`src/rtl/pcm_pkg.sv`:
```
// Shared types and constants for the ADPCM sample-ROM arbiter.
package pcm_pkg;

  localparam int unsigned PCM_ADDR_W           = 24;
  localparam int unsigned PCM_DATA_W           = 8;
  localparam int unsigned PCM_ROM_WAIT_DEFAULT = 2;

  localparam logic PORT_A = 1'b0;
  localparam logic PORT_B = 1'b1;

  typedef enum logic [1:0] {
    ST_IDLE   = 2'd0,
    ST_ACCESS = 2'd1,
    ST_DONE   = 2'd2
  } pcm_state_t;

endpackage

```
`src/rtl/pcm_arbiter_rr.sv`:
```
// Two-way grant decision for the ADPCM-A/B ROM ports.
// PCM_ARB_PRIO_B_EN: fixed ADPCM-B priority on ties instead of round-robin.
module pcm_rr_arb
  import pcm_pkg::*;
(
  input  logic CLK_68KCLKB,
  input  logic nRESET,
  input  logic grant_en,
  input  logic req_a,
  input  logic req_b,
  output logic grant,
  output logic grant_port
);

  logic last_grant;

  assign grant = grant_en & (req_a | req_b);

`ifdef PCM_ARB_PRIO_B_EN
  always_comb begin
    grant_port = req_b ? PORT_B : PORT_A;
  end
`else
  always_comb begin
    grant_port = req_b ? PORT_B : PORT_A;
    if (req_a && req_b) begin
      grant_port = (last_grant == PORT_A) ? PORT_B : PORT_A;
    end
  end
`endif

  // Reset to B so that A wins the first tie.
  always_ff @(posedge CLK_68KCLKB) begin
    if (!nRESET) begin
      last_grant <= PORT_B;
    end else if (grant) begin
      last_grant <= grant_port;
    end
  end

endmodule

```
`src/rtl/pcm_arbiter.sv`:
```
// Shares one sample ROM between the ADPCM-A and ADPCM-B read ports.
// Optional macro PCM_ARB_PRIO_B_EN selects fixed B priority in pcm_rr_arb.
module pcm_arbiter
  import pcm_pkg::*;
#(
  parameter int unsigned ROM_WAIT = PCM_ROM_WAIT_DEFAULT
) (
  input  logic                  CLK_68KCLKB,
  input  logic                  nRESET,
  input  logic                  RREQ,
  input  logic [PCM_ADDR_W-1:0] RADDR,
  output logic                  RACK,
  output logic [PCM_DATA_W-1:0] RDATA,
  input  logic                  PREQ,
  input  logic [PCM_ADDR_W-1:0] PADDR,
  output logic                  PACK,
  output logic [PCM_DATA_W-1:0] PDATA,
  output logic [PCM_ADDR_W-1:0] ROM_A,
  output logic                  ROM_nOE,
  input  logic [PCM_DATA_W-1:0] ROM_D,
  output logic                  BUSY
);

  localparam logic [2:0] CNT_LOAD = 3'(ROM_WAIT - 1);

  pcm_state_t state;
  logic [2:0] cnt;
  logic       cur_port;
  logic       grant;
  logic       grant_port;

  pcm_rr_arb u_rr_arb (
    .CLK_68KCLKB (CLK_68KCLKB),
    .nRESET      (nRESET),
    .grant_en    (state == ST_IDLE),
    .req_a       (RREQ),
    .req_b       (PREQ),
    .grant       (grant),
    .grant_port  (grant_port)
  );

  always_ff @(posedge CLK_68KCLKB) begin
    if (!nRESET) begin
      state    <= ST_IDLE;
      cnt      <= '0;
      cur_port <= PORT_A;
      ROM_A    <= '0;
      ROM_nOE  <= 1'b1;
      RACK     <= 1'b0;
      PACK     <= 1'b0;
      RDATA    <= '0;
      PDATA    <= '0;
      BUSY     <= 1'b0;
    end else begin
      RACK <= 1'b0;
      PACK <= 1'b0;
      case (state)
        ST_IDLE: begin
          if (grant) begin
            ROM_A    <= (grant_port == PORT_B) ? PADDR : RADDR;
            cur_port <= grant_port;
            ROM_nOE  <= 1'b0;
            cnt      <= CNT_LOAD;
            BUSY     <= 1'b1;
            state    <= ST_ACCESS;
          end
        end
        ST_ACCESS: begin
          if (cnt == '0) begin
            if (cur_port == PORT_B) begin
              PDATA <= ROM_D;
              PACK  <= 1'b1;
            end else begin
              RDATA <= ROM_D;
              RACK  <= 1'b1;
            end
            ROM_nOE <= 1'b1;
            state   <= ST_DONE;
          end else begin
            cnt <= cnt - 3'd1;
          end
        end
        ST_DONE: begin
          BUSY  <= 1'b0;
          state <= ST_IDLE;
        end
        default: begin
          BUSY    <= 1'b0;
          ROM_nOE <= 1'b1;
          state   <= ST_IDLE;
        end
      endcase
    end
  end

endmodule

```
`config.mk`:
```
export PLATFORM = ihp-sg13g2
export DESIGN_NAME = pcm_arbiter
export DESIGN_NICKNAME = d
export VERILOG_FILES = /design/src/rtl/pcm_pkg.sv /design/src/rtl/pcm_arbiter_rr.sv /design/src/rtl/pcm_arbiter.sv
export SDC_FILE = /design/constraint.sdc
export NUM_CORES = 1
export LEC_CHECK = 0
export BUFFER_PORTS_ARGS = -buffer_cell sg13g2_buf_2
export CAP_MARGIN = 30
export CELL_PAD_IN_SITES_DETAIL_PLACEMENT = 1
export CELL_PAD_IN_SITES_GLOBAL_PLACEMENT = 1
export CORE_MARGIN = 18
export CORE_UTILIZATION = 40
export DETAILED_ROUTE_END_ITERATION = 7
export PLACE_DENSITY = 0.94
export RECOVER_POWER = 25
export REMOVE_ABC_BUFFERS = 1
export SYNTH_ARGS = -nofsm -noshare
export SYNTH_HDL_FRONTEND = slang
export SYNTH_HIERARCHICAL = 1
export SYNTH_SLANG_ARGS = --single-unit
```
`constraint.sdc`:
```
create_clock -name CLK_68KCLKB -period 2.4 [get_ports CLK_68KCLKB]
set_clock_uncertainty 0.15 [all_clocks]
set_input_delay 0.48 -clock CLK_68KCLKB [delete_from_list [all_inputs] [get_ports CLK_68KCLKB]]
set_output_delay 0.48 -clock CLK_68KCLKB [all_outputs]
set_load 0.01 [all_outputs]
```
==> results.toml <==
[clock_tree]
cts.sinks = 51
cts_setup_buffers = 0
cts_tree = "done"
cts_root_buffer = "buf_4"
cts_resized = 0
cts_made_buffers = 9
cts_max_level = 3
clkTransAtPathRegs_ns = 0.05
clockBufferDepth = 2
postCtsHoldBufs = 0
worstSkewPairLatency_ns = 0.23

[final_layout]
final_cells = 428
area_delta_synth_final_pct = 31.0
diodes = 0
drive_gt1_share_pct = 21.5
final_util_pct = 53.8
final_area_mm2 = 0.00612
nets = 485

[synthesis]
yosysSeqAreaShare_pct = 53.5
syn_avg_cell_area_um2 = 18.5
netlist_area_mm2 = 0.00467
yosys.area_share.simple_pct = 18.4
synthMostInstantiatedCell = "dfrbpq_1"
synth_top_area_share_pct = 53.5
synth_comb_area_leader = "simple AND/OR/NAND/NOR gates"
synth_xor_area_share_pct = 0
synth_top_area_cell = "dfrbpq_1"
synth.area.top_cells = "dfrbpq_1 53%, mux2_1 16%, nor3_1 9.5%"
synth-compound-area-share_pct = 8.00
synth_cell_type_count = 22
ys_ff_latch = 51
synthCells = 253
ys_warn_count = 4
synth.top_cells.by_count = "51 x dfrbpq_1, 49 x nor3_1, 40 x mux2_1, 30 x a21oi_1, 25 x and2_1"
synth.area.mux_share_pct = 15.5
synth_ff_type = "dfrbpq_1"

[floorplan]
nWellTaps = 0
start_util_pct = 41.1
die_y_um = 144
row_count = 28
die_w_um = 144
io_pins = 104
die_area_mm2 = 0.0208
fp.coreArea_mm2 = 0.0114

[routing]
wl_per_cell_um = 26.6
vias = 2315
drcViolationCount = 0
wirelength_um = 11400
dr.pass1.iters = 4
drtIter0Drc = 117
ant_nets = 0
vias_per_cell = 5.41

[power]
seq_power_share_pct = 61.7
p_clk_share_pct = 15.0
power_mw = 2.22
p_per_area_mw_per_mm2 = 362
p_leak_nw = 314
switchingPower_uw = 527
switching_share_pct = 23.8
p_int_mw = 1.69
vdd_ir_drop_max_v = 0.00777
power_frac_comb_pct = 23.2

[timing]
fin_crit_ns = 1.77
whs_ns = 0.150
rsz0062_at_grt = "false"
worst_slack_ns = 0.628
slew_headroom_pct = 82.8
period_share_pct = 73.8
fanout_violations = 0
slew_violations = 0
tightest_slew_ns = 0.432
fmaxAchievable_mhz = 564
setup_tns_ns = 0
finalSetupViolCount = 0
final_hold_viol_count = 0

[setup_path]
crit_path_top_delay_cell = "dfrbpq_1"
crit_chain = "or2_1, inv_1, o21ai_1, inv_1, inv_1, buf_1, buf_1, nor3_1, nor3_1"
max_stage_delay_ns = 0.23
path_delay_family = "buffers and inverters"
path_buf_inv = 5
cp.arrival_ns = 1.72
rrSetupSlack_ns = 0.63
worstSetupStartpointType = "register"
endpoint_kind = "register"
crit_type = "register to register"
cp_common_cell = "inv_1"
crit_required_ns = 2.35
critical_path.max_fanout = 8

[min_path]
hp-class = "register to register"

[global_route]
grt_pass1_wl_um = 17600
grt_start_max_net_pins = 9
grtUsageTotal_pct = 7.46
grt.overflow.total = 0
antenna_found_initial = 0
grt_pass1_vias = 2526

[placement]
post-dp-hpwl_um = 9310
place_inst = 414
numPortBuffers = 103
dp_slack_ns = 0.575
placed_area_mm2 = 0.00601
place.gp.congestion = 0.573

[run_status]
status = "finished clean"

[job]
maxCapViolations = 0
[layout make-up]
class                   instances  area, um2
clock buffers                   9        131
clock inverters                 5       27.2
fillers                       805       5260
inverters                       6       32.7
multi-input cells             173       1950
flip-flops and latches         51       2500
tie cells                      51        370
repair buffers                133       1120
[state kept, by name, indices dropped and copies added, names as in the netlist]
signal,count
ROM_nOE,1
cur_port,1
u_rr_arb/last_grant,1
PACK,1
cnt,3
BUSY,1
PDATA,8
RDATA,8
state,2
RACK,1
ROM_A,24
[worst register-to-register path: stages (launching register included)]
cell and delay, ns:
dfrbpq_1 0.23, or2_1 0.18, inv_1 0.16, o21ai_1 0.08, inv_1 0.14, inv_1 0.17, buf_1 0.16, buf_1 0.18
nor3_1 0.09, nor3_1 0.10
[final timing paths]
path,start,end,cells after the start
worst min-delay path,ROM_A[21],ROM_A[21],2
worst max-delay path,state[1],ROM_A[19],9
worst min register to register,ROM_A[21],ROM_A[21],2
worst max register to register,state[1],ROM_A[19],9
[layer usage]
| layer | wire (um) | vias to the layer above | GRT usage (%) |
|---|---|---|---|
| Metal3 | 5390 | 14 | 12.0 |
| Metal2 | 5940 | 1071 | 18.6 |
| Metal5 | 0 | - | 0 |
| Metal4 | 34 | 0 | 0 |
| Metal1 | - | 1230 | - |
[cells by family after synthesis]
group | after synthesis
compound gates | 40
flops | 51
buf+inv | 27
mux | 40
other cells | 2
simple gates | 93
[placed cells by master (no fill, tap or decap)]
cell and count:
a21oi_1 30, a221oi_1 2, and2_1 25, and3_1 1, buf_1 50, buf_2 83
buf_4 9, dfrbpq_1 51, inv_1 11, mux2_1 40, nand2_1 2, nand2b_1 3
nand3_1 2, nand4_1 2, nor2_1 2, nor2b_1 2, nor3_1 49, nor4_1 2
o21ai_1 8, or2_1 3, tiehi 51
[power groups by stage]
stage	combinational (mW)	sequential [mW]	clock (mW)
2_1_floorplan	0.262	1.40	0
3_3_place_gp	0.506	1.38	0
3_5_place_dp	0.525	1.39	0
4_1_cts	0.529	1.37	0.346
5_1_grt	0.574	1.38	0.377
6_report	0.515	1.37	0.334
Power figures use the tool's default switching activity.
